**config.mk**
```make
export PLATFORM = ihp-sg13g2
export DESIGN_NAME = usb_sie_tx_flat
export DESIGN_NICKNAME = d
export VERILOG_FILES = /design/src/rtl/usb_sie_tx_if.sv /design/src/rtl/usb_sie_tx.sv /design/src/flat_wrapper.sv
export SDC_FILE = /design/constraint.sdc
export NUM_CORES = 1
export LEC_CHECK = 0
export BUFFER_PORTS_ARGS = -buffer_cell sg13g2_buf_2
export CAP_MARGIN = 15
export CORE_MARGIN = 18
export CORE_UTILIZATION = 30
export DETAILED_ROUTE_END_ITERATION = 12
export PLACE_DENSITY = 0.47
export SYNTH_ARGS = -nofsm -noshare
export SYNTH_HDL_FRONTEND = slang
export SYNTH_SLANG_ARGS = --single-unit
export TNS_END_PERCENT = 100
```
**constraint.sdc**
```tcl
create_clock -name clk -period 1.45 [get_ports clk]
set_clock_uncertainty 0.2 [all_clocks]
set_input_delay 0.0725 -clock clk [delete_from_list [all_inputs] [get_ports clk]]
set_output_delay 0.0725 -clock clk [all_outputs]
set_load 0.01 [all_outputs]
```
**src/rtl/usb_sie_tx_if.sv**
```systemverilog
`default_nettype none
`timescale 1ns/1ps
// ============================================================================
// Module      : usb_sie_tx_if
// Description : Bundle between the SIE transmit packetizer and its neighbours:
//               packet request/status, payload byte stream and the UTMI
//               transmit port. The "slave" modport is the packetizer side;
//               the "master" modport is the surrounding logic.
// Revision    : 1.0 - initial release
// ============================================================================
interface usb_sie_tx_if;
    // packet request / status
    logic       pkt_start;
    logic [3:0] pkt_pid;
    logic       pkt_has_data;
    logic       pkt_zlp;
    logic       pkt_busy;
    logic       pkt_done;
    logic       pkt_err;
    // payload byte stream
    logic [7:0] pld_data;
    logic       pld_valid;
    logic       pld_last;
    logic       pld_ready;
    // UTMI transmit side
    logic [7:0] utmi_data_out;
    logic       utmi_tx_valid;
    logic       utmi_tx_ready;

    modport master (
        output pkt_start, pkt_pid, pkt_has_data, pkt_zlp,
        output pld_data, pld_valid, pld_last,
        output utmi_tx_ready,
        input  pkt_busy, pkt_done, pkt_err, pld_ready,
        input  utmi_data_out, utmi_tx_valid
    );

    modport slave (
        input  pkt_start, pkt_pid, pkt_has_data, pkt_zlp,
        input  pld_data, pld_valid, pld_last,
        input  utmi_tx_ready,
        output pkt_busy, pkt_done, pkt_err, pld_ready,
        output utmi_data_out, utmi_tx_valid
    );
endinterface
`default_nettype wire

```
**src/rtl/usb_sie_tx.sv**
```systemverilog
`default_nettype none
`timescale 1ns/1ps
// ============================================================================
// Module      : usb_sie_tx
// Description : USB SIE transmit packetizer. Emits PID, forwards payload
//               bytes from a valid/ready stream, appends CRC16 (low byte
//               first) for data packets, then holds an inter-packet gap.
//               utmi_data_out always holds the byte currently presented; a
//               new byte is loaded only on a cycle where utmi_tx_ready=1.
// Revision    : 1.0 - initial release
// ============================================================================
module usb_sie_tx #(
    parameter int GAP_CYCLES  = 16,
    parameter int MAX_PAYLOAD = 1023
) (
    input  logic        clk,
    input  logic        rst_n,
    usb_sie_tx_if.slave bus
);

    localparam int              GAP_W    = (GAP_CYCLES > 1) ? $clog2(GAP_CYCLES) : 1;
    localparam logic [GAP_W-1:0] GAP_LAST = GAP_W'(GAP_CYCLES - 1);
    localparam logic [9:0]      CNT_MAX  = 10'(MAX_PAYLOAD);

    // State names describe what utmi_data_out is presenting (GAP: nothing).
    typedef enum logic [2:0] {
        S_IDLE   = 3'd0,
        S_PID    = 3'd1,
        S_DATA   = 3'd2,
        S_CRC_LO = 3'd3,
        S_CRC_HI = 3'd4,
        S_GAP    = 3'd5
    } state_t;

    state_t           state_q, state_d;
    logic             has_data_q, has_data_d;
    logic             zlp_q, zlp_d;
    logic             last_q, last_d;      // presented payload byte is the last one
    logic [9:0]       cnt_q, cnt_d;
    logic [15:0]      crc_q, crc_d;
    logic [GAP_W-1:0] gap_q, gap_d;
    logic [7:0]       data_q, data_d;
    logic             valid_q, valid_d;
    logic             busy_q, busy_d;
    logic             done_q, done_d;
    logic             err_q, err_d;

    logic [15:0]      crc_next;
    logic             want_byte;
    logic             overlen;
    logic             take;

    // Reflected CRC16 (poly 0x8005 -> 0xA001), one byte LSB-first.
    function automatic logic [15:0] crc16_upd(input logic [15:0] crc, input logic [7:0] d);
        logic [15:0] c;
        c = crc;
        for (int i = 0; i < 8; i++) begin
            if (c[0] ^ d[i]) c = (c >> 1) ^ 16'hA001;
            else             c = c >> 1;
        end
        return c;
    endfunction

    // Payload acceptance: a byte is consumed only when the UTM takes the
    // current byte, the next byte must come from the stream, and the
    // packet has not already reached its maximum length.
    always_comb begin
        crc_next  = crc16_upd(crc_q, bus.pld_data);
        want_byte = ((state_q == S_PID) && has_data_q && !zlp_q) ||
                    ((state_q == S_DATA) && !last_q);
        overlen   = (cnt_q == CNT_MAX);
        take      = bus.utmi_tx_ready && want_byte && bus.pld_valid && !overlen;
    end

    // Next-state and output-register logic.
    always_comb begin
        state_d    = state_q;
        has_data_d = has_data_q;
        zlp_d      = zlp_q;
        last_d     = last_q;
        cnt_d      = cnt_q;
        crc_d      = crc_q;
        gap_d      = gap_q;
        data_d     = data_q;
        valid_d    = valid_q;
        busy_d     = busy_q;
        done_d     = 1'b0;
        err_d      = 1'b0;

        case (state_q)
            S_IDLE: begin
                if (bus.pkt_start) begin
                    has_data_d = bus.pkt_has_data;
                    zlp_d      = bus.pkt_zlp;
                    last_d     = 1'b0;
                    cnt_d      = 10'd0;
                    crc_d      = 16'hFFFF;
                    data_d     = {~bus.pkt_pid, bus.pkt_pid};
                    valid_d    = 1'b1;
                    busy_d     = 1'b1;
                    state_d    = S_PID;
                end
            end
            S_PID, S_DATA: begin
                if (bus.utmi_tx_ready) begin
                    if (!want_byte) begin
                        if ((state_q == S_PID) && !has_data_q) begin
                            // handshake packet complete
                            valid_d = 1'b0;
                            data_d  = 8'h00;
                            gap_d   = '0;
                            done_d  = 1'b1;
                            state_d = S_GAP;
                        end else begin
                            // zero-length payload or last payload byte taken
                            data_d  = ~crc_q[7:0];
                            state_d = S_CRC_LO;
                        end
                    end else if (take) begin
                        data_d  = bus.pld_data;
                        crc_d   = crc_next;
                        cnt_d   = cnt_q + 10'd1;
                        last_d  = bus.pld_last;
                        state_d = S_DATA;
                    end else begin
                        // underrun or overlength: truncate, UTM ends with EOP
                        valid_d = 1'b0;
                        data_d  = 8'h00;
                        gap_d   = '0;
                        err_d   = 1'b1;
                        state_d = S_GAP;
                    end
                end
            end
            S_CRC_LO: begin
                if (bus.utmi_tx_ready) begin
                    data_d  = ~crc_q[15:8];
                    state_d = S_CRC_HI;
                end
            end
            S_CRC_HI: begin
                if (bus.utmi_tx_ready) begin
                    valid_d = 1'b0;
                    data_d  = 8'h00;
                    gap_d   = '0;
                    done_d  = 1'b1;
                    state_d = S_GAP;
                end
            end
            S_GAP: begin
                if (gap_q == GAP_LAST) begin
                    busy_d  = 1'b0;
                    state_d = S_IDLE;
                end else begin
                    gap_d = gap_q + 1'b1;
                end
            end
            default: begin
                state_d = S_IDLE;
                valid_d = 1'b0;
                busy_d  = 1'b0;
                data_d  = 8'h00;
            end
        endcase
    end

    // State and output registers.
    always_ff @(posedge clk or negedge rst_n) begin
        if (!rst_n) begin
            state_q    <= S_IDLE;
            has_data_q <= 1'b0;
            zlp_q      <= 1'b0;
            last_q     <= 1'b0;
            cnt_q      <= 10'd0;
            crc_q      <= 16'hFFFF;
            gap_q      <= '0;
            data_q     <= 8'h00;
            valid_q    <= 1'b0;
            busy_q     <= 1'b0;
            done_q     <= 1'b0;
            err_q      <= 1'b0;
        end else begin
            state_q    <= state_d;
            has_data_q <= has_data_d;
            zlp_q      <= zlp_d;
            last_q     <= last_d;
            cnt_q      <= cnt_d;
            crc_q      <= crc_d;
            gap_q      <= gap_d;
            data_q     <= data_d;
            valid_q    <= valid_d;
            busy_q     <= busy_d;
            done_q     <= done_d;
            err_q      <= err_d;
        end
    end

    assign bus.pld_ready     = take;
    assign bus.utmi_data_out = data_q;
    assign bus.utmi_tx_valid = valid_q;
    assign bus.pkt_busy      = busy_q;
    assign bus.pkt_done      = done_q;
    assign bus.pkt_err       = err_q;

endmodule
`default_nettype wire

```
**src/flat_wrapper.sv**
```systemverilog
// flat-port wrapper written by rule: the top's interface ports become plain ports
module usb_sie_tx_flat 
#(
    parameter int GAP_CYCLES  = 16,
    parameter int MAX_PAYLOAD = 1023
)
  (clk, rst_n, bus_pkt_start, bus_pkt_pid, bus_pkt_has_data, bus_pkt_zlp, bus_pld_data, bus_pld_valid, bus_pld_last, bus_utmi_tx_ready, bus_pkt_busy, bus_pkt_done, bus_pkt_err, bus_pld_ready, bus_utmi_data_out, bus_utmi_tx_valid);
  usb_sie_tx_if bus_i ();
  input  logic clk;
  input  logic rst_n;
  input wire logic [$bits(bus_i.pkt_start)-1:0] bus_pkt_start;
  input wire logic [$bits(bus_i.pkt_pid)-1:0] bus_pkt_pid;
  input wire logic [$bits(bus_i.pkt_has_data)-1:0] bus_pkt_has_data;
  input wire logic [$bits(bus_i.pkt_zlp)-1:0] bus_pkt_zlp;
  input wire logic [$bits(bus_i.pld_data)-1:0] bus_pld_data;
  input wire logic [$bits(bus_i.pld_valid)-1:0] bus_pld_valid;
  input wire logic [$bits(bus_i.pld_last)-1:0] bus_pld_last;
  input wire logic [$bits(bus_i.utmi_tx_ready)-1:0] bus_utmi_tx_ready;
  output wire logic [$bits(bus_i.pkt_busy)-1:0] bus_pkt_busy;
  output wire logic [$bits(bus_i.pkt_done)-1:0] bus_pkt_done;
  output wire logic [$bits(bus_i.pkt_err)-1:0] bus_pkt_err;
  output wire logic [$bits(bus_i.pld_ready)-1:0] bus_pld_ready;
  output wire logic [$bits(bus_i.utmi_data_out)-1:0] bus_utmi_data_out;
  output wire logic [$bits(bus_i.utmi_tx_valid)-1:0] bus_utmi_tx_valid;
  assign bus_i.pkt_start = bus_pkt_start;
  assign bus_i.pkt_pid = bus_pkt_pid;
  assign bus_i.pkt_has_data = bus_pkt_has_data;
  assign bus_i.pkt_zlp = bus_pkt_zlp;
  assign bus_i.pld_data = bus_pld_data;
  assign bus_i.pld_valid = bus_pld_valid;
  assign bus_i.pld_last = bus_pld_last;
  assign bus_i.utmi_tx_ready = bus_utmi_tx_ready;
  assign bus_pkt_busy = bus_i.pkt_busy;
  assign bus_pkt_done = bus_i.pkt_done;
  assign bus_pkt_err = bus_i.pkt_err;
  assign bus_pld_ready = bus_i.pld_ready;
  assign bus_utmi_data_out = bus_i.utmi_data_out;
  assign bus_utmi_tx_valid = bus_i.utmi_tx_valid;
  usb_sie_tx #(.GAP_CYCLES(GAP_CYCLES), .MAX_PAYLOAD(MAX_PAYLOAD)) u_core (.clk(clk), .rst_n(rst_n), .bus(bus_i));
endmodule
```
==> flow_metrics.env, run 1 <==
export IMPL_outcome="finished clean"
export IMPL_tightest_slew_ns=0.306
export IMPL_power_frac_comb_pct=41.6
export IMPL_crit_required_ns=1.37
export IMPL_finish_utilization_pct=39.6
export IMPL_ys_top_cells_by_area="dfrbpq_1, o21ai_1, xnor2_1, nand3_1, a22oi_1"
export IMPL_clk_path_buf_depth=2
export IMPL_dpl_cell_area_mm2=0.00582
export IMPL_fanout_violations=0
export IMPL_numCtsBuffers=9
export IMPL_multiInputGateArea_mm2=0.00243
export IMPL_routed_wl_um=10700
export IMPL_syn_area_mm2=0.00507
export IMPL_path_buf_inv=2
export IMPL_totalPowerFinal_mw=5.37
export IMPL_synthesis_nets=352
export IMPL_clkTransAtPathRegs_ns=0.05
export IMPL_p_seq_share_pct=47.2
export IMPL_grt_max_degree=9
export IMPL_drc_errors=0
export IMPL_die_w_um=166
export IMPL_grt_use_total_pct=5.39
export IMPL_synth_top_area_cell="dfrbpq_1"
export IMPL_crit_family="simple AND/OR/NAND/NOR gates"
export IMPL_intPower_mw=3.65
export IMPL_vias=2621
export IMPL_grt_setup_unrepaired="true"
export IMPL_setup_tns_ns=0
export IMPL_slowest_delay_ns=0.25
export IMPL_clk_latency_ns=0.24
export IMPL_crit_slowest_cell="or3_2"
export IMPL_synth_top_cell_area_share_pct=46.4
export IMPL_switchingPower_mw=1.72
export IMPL_grt_pass1_vias=2748
export IMPL_layout_nets=478
export IMPL_n_antenna_cell=0
export IMPL_synth_flop_cell="dfrbpq_1"
export IMPL_core_area_mm2=0.0167
export IMPL_fin_area_mm2=0.00659
export IMPL_clkPwrFrac_pct=11.3
export IMPL_leakagePower_nw=660
export IMPL_dpl_hpwl_um=8160
export IMPL_finalMaxSlewViolations=0
export IMPL_avgSynthCellArea_um2=15.3
export IMPL_path_cells="nor2b_2 > a22oi_1 > or3_2 > inv_8 > buf_1 > nand4_1 > xnor2_1 > and2_1"
export IMPL_hold_class="primary input to flip-flop"
export IMPL_dieArea_mm2=0.0276
export IMPL_synth_distinct_cells=30
export IMPL_syn_inst=332
export IMPL_ys_seq_area_share_pct=46.4
export IMPL_synthTopCellsByCount="o21ai_1, dfrbpq_1, nand2_1"
export IMPL_nWellTaps=0
export IMPL_routedWlPerCell_um=23.1
export IMPL_port_buffers=32
export IMPL_grt_first_pass_wirelength_um=17300
export IMPL_hp_start="bus_pld_data[1]"
export IMPL_yosys_warnings=1
export IMPL_drv_cap=0
export IMPL_start_util_pct=30.5
export IMPL_min_period_over_period_pct=99.2
export IMPL_period_minus_slack_ns=1.44
export IMPL_ant_nets=0
export IMPL_cts_tree="built"
export IMPL_ys_seq_elements=48
export IMPL_pwr_density_cell_mw_per_mm2=815
export IMPL_crit_path_end_kind="flip-flop"
export IMPL_cp_max_fo=8
export IMPL_post_drt_via_cell_ratio=5.66
export IMPL_switching_share_pct=31.9
export IMPL_cp_startpoint="u_core.state_q[1]"
export IMPL_drive_above_1_share_pct=18.8
export IMPL_finalSetupViolCount=0
export IMPL_stdcell_count=463
export IMPL_r2r_start="u_core.state_q[1]"
export IMPL_antenna_found_initial=0
export IMPL_gp_congestion=0.452
export IMPL_num_rows=34
export IMPL_timing_setup_critical_path_class="flip-flop to flip-flop"
export IMPL_worst_setup_path_start_kind="flip-flop"
export IMPL_vdd_ir_drop_max_uv=13900
export IMPL_fmax_mhz=695
export IMPL_dr_pass1_iters=4
export IMPL_nFillCells=1089
export IMPL_max_slew_margin_pct=87.8
export IMPL_synth_most_common_cell="o21ai_1"
export IMPL_area_growth_syn_to_layout_pct=29.9
export IMPL_hold_viol=0
export IMPL_regArea_mm2=0.00236
export IMPL_grt_overflow=0
export IMPL_cp_arrival_ns=1.35
export IMPL_cts_sinks=48
export IMPL_drtIter0Drc=121
export IMPL_fp_dieH_um=166
export IMPL_io_pins=33
export IMPL_htreeDepth=3
export IMPL_cts_root_buf="buf_4"
export IMPL_dp_cells=419
power groups by stage:
stage / Combinational (mW) / Clock (mW) / Sequential [mW]
global route: 2.51 / 0.684 / 2.57
floorplan: 1.29 / 0 / 2.53
global placement: 2.06 / 0 / 2.54
detailed placement: 2.05 / 0 / 2.55
finish: 2.23 / 0.605 / 2.53
CTS: 2.11 / 0.633 / 2.53
cells in the final DEF, fill, tap and decap left out, drive strengths merged:
cell         Yosys  final
a22oi           20     20
nor2            19     19
and2             4      4
a221oi           1      1
xor2             8      8
nand2b          11     11
nor4             1      1
a21o             6      6
buf             19    132
or4              1      1
dlygate4sd2      0      3
dfrbpq          48     48
nor2b            6      6
nand2           27     27
and3             2      2
or2              4      4
nand3           25     25
and4             4      4
o21ai           53     53
a21oi           22     22
xnor2           19     19
nand4            1      1
mux2             2      2
inv             25     25
or3              2      2
dlygate4sd3      0     15
nor3             2      2
worst paths after layout:
kind / to / slack [ns] / cells past startpoint
setup / recovery: u_core.cnt_q[3] / 0.01 / 8
hold / removal: u_core.crc_q[8] / 0.008 / 4
setup reg to reg: u_core.cnt_q[3] / 0.01 / 8
hold reg to reg: u_core.bus.utmi_tx_valid / 0.11 / 2
max in group asynchronous: u_core.crc_q[1] / 0.44 / 4
min in group asynchronous: u_core.bus.pkt_done / 0.22 / 2
state kept, by name (all words and copies together) (netlist names), 3 cells and up:
name / count
u_core.gap_q: 4
u_core.cnt_q: 10
u_core.state_q: 3
u_core.crc_q: 16
u_core.bus.utmi_data_out: 8
kinds of logic (layout without fill, tap and decap cells):
kind of cell           after synthesis  in the layout  share of synthesized area (%)
flip-flops                          48             48                           46.4
AND/OR/NAND/NOR                    109            109                           18.9
XOR/XNOR                            27             27                           7.73
multiplexers                         2              2                          0.715
AO/OA/AOI/OAI                      102            102                           19.5
buffers and inverters               44            175                           6.83
through the flow:
stage / hold slack (ns) / setup slack (ns)
final: 0.00760 / 0.0120
after global routing: 0.0294 / -0.0755
after CTS: 0.00212 / 0.00483
after detailed placement: 0.0691 / -0.0693
after global placement: 0.0665 / -0.0331
after floorplan: -0.0305 / 0.00964
per-layer routing:
| layer | vias to the layer above | routed length, µm | GRT usage, % |
|---|---|---|---|
| Metal1 | 1434 | - | - |
| Metal2 | 1160 | 5930 | 13.8 |
| Metal3 | 27 | 4630 | 8.41 |
| Metal4 | 0 | 130 | 0 |
| Metal5 | - | 0 | 0 |
worst reg2reg max path, stage delays in order (launching register included):
cell      delay [ns]
dfrbpq_2        0.20
nor2b_2         0.11
a22oi_1         0.08
or3_2           0.25
inv_8           0.07
buf_1           0.07
nand4_1         0.13
xnor2_1         0.10
and2_1          0.10
cell type report:
class	instances	area share [%]
clock buffer	16	2.75
inverter	25	2.31
multi-input combinational	240	36.9
sequential	48	35.8
timing repair buffer	134	22.2
timing repair:
| action | CTS | global route |
|---|---|---|
| gates resized for setup | 4 | 42 |
| setup buffers | 2 | 11 |
| endpoints found under the hold margin | 23 | 0 |
| pin swaps | 1 | 39 |
| hold buffers | 19 | 0 |
| endpoints found under the setup margin | 14 | 33 |
No activity file was read; power rests on OpenSTA's default activity.
==> run 2, diff against run 1 <==
- CORE_UTILIZATION: 30 -> 63
- MAX_ROUTING_LAYER: default -> Metal4
- PLACE_DENSITY: 0.47 -> 0.86
- clock period: 1.45 -> 1.79 ns (I/O delays scaled with it)
==> run 2 against run 1 <==
Critical endpoint is now bus_pld_ready. First-iteration DRC count grew 59%. Die area shrank 43%. Global-route usage grew 6.2 points. Utilization grew 36 points. Count of clock-buffer cells in the layout shrank 7. Via count shrank 2.4%. Critical path depth grew 1. Combinational power shrank 35%. Power shrank 27%. Worst hold slack gained 0.013 ns. Register-to-register slack gained 0.11 ns. Cell count shrank 13%.
==> flow_metrics.env, run 2 (synthesis gave the netlist of run 1 again) <==
export IMPL_critical_path_endpoint="bus_pld_ready"
export IMPL_min_period_over_period_pct=94.1
export IMPL_n_antenna_cell=0
export IMPL_cp_startpoint="bus_utmi_tx_ready"
export IMPL_clk_path_buf_depth=2
export IMPL_clkTransAtPathRegs_ns=0.05
export IMPL_grt_setup_unrepaired="false"
export IMPL_grt_overflow=0
export IMPL_finalSetupViolCount=0
export IMPL_worst_setup_path_start_kind="primary input"
export IMPL_grt_first_pass_wirelength_um=15000
export IMPL_nFillCells=362
export IMPL_timing_setup_critical_path_class="primary input to output port"
export IMPL_leakagePower_nw=153
export IMPL_drtIter0Drc=192
export IMPL_metal4_length_um=450
export IMPL_numCtsBuffers=9
export IMPL_grt_use_total_pct=11.6
export IMPL_area_growth_syn_to_layout_pct=15.0
export IMPL_r2r_setup_slack_ns=0.12
export IMPL_cts_root_buf="buf_4"
export IMPL_tightest_slew_ns=0.352
export IMPL_num_rows=23
export IMPL_drc_errors=0
export IMPL_io_pins=33
export IMPL_regMostFlops="u_core.crc_q"
export IMPL_r2r_start="u_core.cnt_q[0]"
export IMPL_outcome="finished clean"
export IMPL_worstReg2RegEnd="u_core.crc_q[9]"
export IMPL_layout_nets=427
export IMPL_drv_cap=0
export IMPL_finalMaxSlewViolations=0
export IMPL_dieArea_mm2=0.0158
export IMPL_vdd_ir_drop_max_uv=5620
export IMPL_finish_utilization_pct=75.2
export IMPL_fmax_mhz=594
export IMPL_cts_tree="built"
export IMPL_hold_viol=0
export IMPL_gp_congestion=0.571
export IMPL_crit_path_end_kind="output port"
export IMPL_period_minus_slack_ns=1.68
export IMPL_antenna_found_initial=0
export IMPL_metal3WireLength_um=4000
export IMPL_routed_wl_um=9140
export IMPL_setup_tns_ns=0
export IMPL_fin_ws_ns=0.106
export IMPL_fp_dieH_um=126
export IMPL_fanout_violations=0
export IMPL_cts_sinks=48
export IMPL_post_drt_via_cell_ratio=6.32
export IMPL_mostFrequentLayoutCells="o21ai_1, dfrbpq_1, buf_2"
export IMPL_cp_arrival_ns=1.39
export IMPL_cp_max_fo=8
export IMPL_drive_above_1_share_pct=12.3
export IMPL_port_buffers=32
export IMPL_dr_pass1_iters=4
export IMPL_hold_class="primary input to flip-flop"
export IMPL_ant_nets=0
export IMPL_start_util_pct=65.4
export IMPL_largest_register_ffs=16
export IMPL_core_area_mm2=0.00776
export IMPL_clk_latency_ns=0.23
export IMPL_vias=2558
export IMPL_grt_max_degree=9
export IMPL_nWellTaps=0
export IMPL_routedLengthmetal2_um=4690
export IMPL_grt_pass1_vias=2579
export IMPL_mostFrequentLayoutCell="o21ai_1"
export IMPL_dpl_hpwl_um=6800
export IMPL_reg2reg_depth=7
export IMPL_crit_required_ns=1.50
export IMPL_pre_cts_slack_ns=0.0836
export IMPL_max_slew_margin_pct=85.9
export IMPL_pwr_density_cell_mw_per_mm2=675
export IMPL_htreeDepth=3
export IMPL_die_w_um=126
export IMPL_routedWlPerCell_um=22.6
-- run 2: cell types whose count changed in the layout (fill, tap and decap cells not counted), moves of 3 or more --
cell	previous run	this run
a21oi_1	16	22
a21oi_2	6	0
buf_1	70	31
buf_2	38	35
buf_4	12	9
buf_8	10	0
dfrbpq_1	42	47
dfrbpq_2	6	1
dlygate4sd2_1	3	0
-- run 2: metrics by stage --
stage	instances	total power [mW]	hold WS [ns]	cell area (µm²)
final	405	3.93	0.0209	5830
after detailed placement	376	3.48	0.0863	5390
after CTS	402	3.91	0.000393	5800
after floorplan	332	3.10	-0.0135	5070
after global routing	405	4.20	0.00711	5830
after global placement	376	3.42	0.0808	5390
-- run 2: how the worst min path moves through the flow --
stage,startpoint,endpoint,slack [ns],cells after the start
global route,bus_pld_data[6],u_core.crc_q[12],0.007,4
global placement,bus_pld_last,u_core.last_q,0.08,3
floorplan,rst_n,u_core.bus.pkt_busy,-0.01,0
finish,bus_pld_data[6],u_core.crc_q[12],0.02,4
detailed placement,u_core.cnt_q[9],u_core.cnt_q[9],0.09,2
CTS,bus_pld_data[6],u_core.crc_q[12],0.0004,4
-- run 2: layout make-up --
type / count / area, µm² / share of cell area [%]
Clock buffer: 9 / 131 / 2.24
Inverter: 25 / 149 / 2.55
Multi-Input combinational cell: 240 / 2380 / 40.8
Sequential cell: 48 / 2350 / 40.3
Timing Repair Buffer: 83 / 820 / 14.1
-- run 2: report_power, final --
part           total, mW  internal [mW]  switching, mW
Combinational       1.45          0.592          0.860
Sequential          2.07           1.90          0.172
Clock              0.409          0.185          0.224
Total               3.93           2.68           1.26
-- run 2: what timing repair did --
item / 4_1_cts / 5_1_grt
pin swaps: 0 / 1
setup buffers: 0 / 3
resized for setup: 1 / 3
endpoints found under the hold margin: 16 / 0
hold buffers: 17 / 0
setup endpoints to repair: 1 / 1
-- run 2: layer usage --
metal / global-route usage (%) / share of wire (%)
Metal2: 21.9 / 51
Metal3: 12.5 / 44
Metal4: 0 / 4.9
Metal5: - / 0
-- run 2: worst max-delay path, cell delays in order --
cell	delay [ns]
dlygate4sd3_1	0.35
buf_2	0.10
nor2b_1	0.14
nand2_1	0.07
or3_2	0.25
inv_8	0.05
buf_1	0.13
buf_2	0.12
buf_2	0.09
==> run 3, diff against run 2 <==
- PLACE_DENSITY: 0.86 -> 0.87
==> run 3 against run 2 <==
Flip-flop and latch count did not move. Combinational power is 3% higher. Global-route usage up 0.60 points. Worst hold slack better by 0.073 ns. Sequential power about the same. Cell count up 1.7%. Design area up 1.2%. Utilization increased by 0.89 points. Critical path depth unchanged. Critical path type unchanged. Critical endpoint unchanged.
==> flow_metrics.env, run 3 (synthesis gave the netlist of run 1 again) <==
export IMPL_dpl_hpwl_um=7100
export IMPL_clk_path_buf_depth=2
export IMPL_intPower_mw=2.69
export IMPL_num_rows=23
export IMPL_io_pins=33
export IMPL_regMostFlops="u_core.crc_q"
export IMPL_worstHoldPathCells=2
export IMPL_dieArea_mm2=0.0158
export IMPL_path_buf_inv=6
export IMPL_cp_arrival_ns=1.40
export IMPL_dr_pass1_iters=4
export IMPL_crit_top_cell="buf_2"
export IMPL_area_growth_syn_to_layout_pct=16.3
export IMPL_drv_cap=0
export IMPL_largest_register_ffs=16
export IMPL_worst_setup_path_start_kind="primary input"
export IMPL_mostFrequentLayoutCells="o21ai_1, dfrbpq_1, buf_1"
export IMPL_fp_dieH_um=126
export IMPL_stdcell_count=412
export IMPL_cts_root_buf="buf_4"
export IMPL_vdd_ir_drop_max_uv=3770
export IMPL_clkTransAtPathRegs_ns=0.04
export IMPL_grt_pass1_vias=2692
export IMPL_dp_cells=379
export IMPL_grt_first_pass_wirelength_um=15700
export IMPL_drtIter0Drc=186
export IMPL_nWellTaps=0
export IMPL_htreeDepth=3
export IMPL_layout_nets=434
export IMPL_grt_setup_unrepaired="false"
export IMPL_cp_num_cells=9
export IMPL_min_period_over_period_pct=94.6
export IMPL_clk_latency_ns=0.23
export IMPL_crit_slowest_cell="dlygate4sd3_1"
export IMPL_reg2reg_depth=8
export IMPL_mostFrequentLayoutCell="o21ai_1"
export IMPL_grt_use_total_pct=12.2
export IMPL_numCtsBuffers=9
export IMPL_drc_errors=0
export IMPL_hold_class="flip-flop to flip-flop"
export IMPL_hold_viol=0
export IMPL_ant_nets=0
export IMPL_post_drt_via_cell_ratio=6.42
export IMPL_power_frac_comb_pct=37.5
export IMPL_r2r_setup_slack_ns=0.14
export IMPL_clkPwrFrac_pct=10.3
export IMPL_crit_family="buffers and inverters"
export IMPL_path_cells="dlygate4sd3_1 > buf_2 > nor2b_1 > nand2_1 > or3_2 > inv_8 > buf_1 > buf_2 > buf_2"
export IMPL_routed_wl_um=9570
export IMPL_drive_above_1_share_pct=12.1
export IMPL_max_slew_margin_pct=86.3
export IMPL_switching_share_pct=32.1
export IMPL_die_w_um=126
export IMPL_port_buffers=32
export IMPL_leakagePower_nw=156
export IMPL_n_antenna_cell=0
export IMPL_outcome="finished clean"
export IMPL_start_util_pct=65.4
export IMPL_gp_congestion=0.569
export IMPL_routedWlPerCell_um=23.2
export IMPL_cts_tree="built"
export IMPL_setup_tns_ns=0
export IMPL_grt_overflow=0
export IMPL_cts_sinks=48
export IMPL_slowest_delay_ns=0.35
export IMPL_crit_required_ns=1.50
export IMPL_pwr_density_cell_mw_per_mm2=672
export IMPL_crit_path_end_kind="output port"
export IMPL_tightest_slew_ns=0.344
export IMPL_grt_max_degree=9
export IMPL_cp_max_fo=8
export IMPL_p_seq_share_pct=52.3
export IMPL_vias=2643
export IMPL_antenna_found_initial=0
export IMPL_finalSetupViolCount=0
export IMPL_fmax_mhz=591
export IMPL_switchingPower_mw=1.28
export IMPL_fanout_violations=0
export IMPL_period_minus_slack_ns=1.69
export IMPL_timing_setup_critical_path_class="primary input to output port"
export IMPL_finalMaxSlewViolations=0
export IMPL_core_area_mm2=0.00776
-- run 3: changes by cell type in the layout (fill, tap and decap cells not counted) --
cell           before  now
and4_1              4    3
and4_2              0    1
buf_1              31   37
buf_2              35   34
dlygate4sd3_1      17   19
-- run 3: worst paths after layout --
kind / end / startpoint
worst max-delay path: bus_pld_ready / bus_utmi_tx_ready
worst min-delay path: u_core.cnt_q[9] / u_core.cnt_q[9]
worst max register to register: u_core.bus.utmi_data_out[7] / u_core.state_q[1]
worst min register to register: u_core.cnt_q[9] / u_core.cnt_q[9]
max in group asynchronous: u_core.crc_q[13] / rst_n
min in group asynchronous: u_core.bus.pkt_err / rst_n
-- run 3: layout make-up --
cell class | instances | area (µm²)
timing repair buffer | 90 | 887
fill | 332 | 1860
multi-input combinational | 240 | 2380
inverter | 25 | 149
clock buffer | 9 | 131
sequential | 48 | 2350
-- run 3: through the flow --
step	utilization (%)	setup WS (ns)	area [µm²]	power [mW]	hold WS, ns
detailed placement	69.8	0.0834	5410	3.49	0.0734
floorplan	-	0.320	5070	3.10	-0.0135
CTS	75.5	0.00463	5860	3.93	0.0864
global placement	69.8	0.154	5410	3.45	0.0784
finish	76.0	0.0969	5900	3.97	0.0934
global route	76.0	0.00568	5900	4.22	0.0973
-- run 3: power by group through the flow --
stage          sequential (mW)  clock [mW]  combinational (mW)
2_1_floorplan             2.05           0                1.05
3_3_place_gp              2.08           0                1.36
3_5_place_dp              2.09           0                1.40
4_1_cts                   2.07       0.421                1.44
5_1_grt                   2.10       0.457                1.66
6_report                  2.07       0.407                1.49
-- run 3: repair_timing --
action	CTS	global route
hold endpoints to repair	21	0
hold buffers	19	0
setup endpoints to repair	1	1
cloned	0	0
gates resized for setup	1	4
setup buffers	0	5
pin swaps	0	1
-- run 3: per-layer routing --
metal	track usage (%)	share of wire [%]	routed length, µm	vias to the layer above
Metal5	-	0	0	-
Metal4	0.213	4.3	414	0
Metal3	13.7	46	4400	73
Metal2	22.2	50	4750	1226
Metal1	-	-	-	1344
-- run 3: worst reg2reg max path, delay by kind of cell (launching register included) --
kind / cells / stage delay, ns
compound gates: 3 / 0.43
buf+inv: 4 / 0.59
flops: 1 / 0.22
simple gates: 1 / 0.08
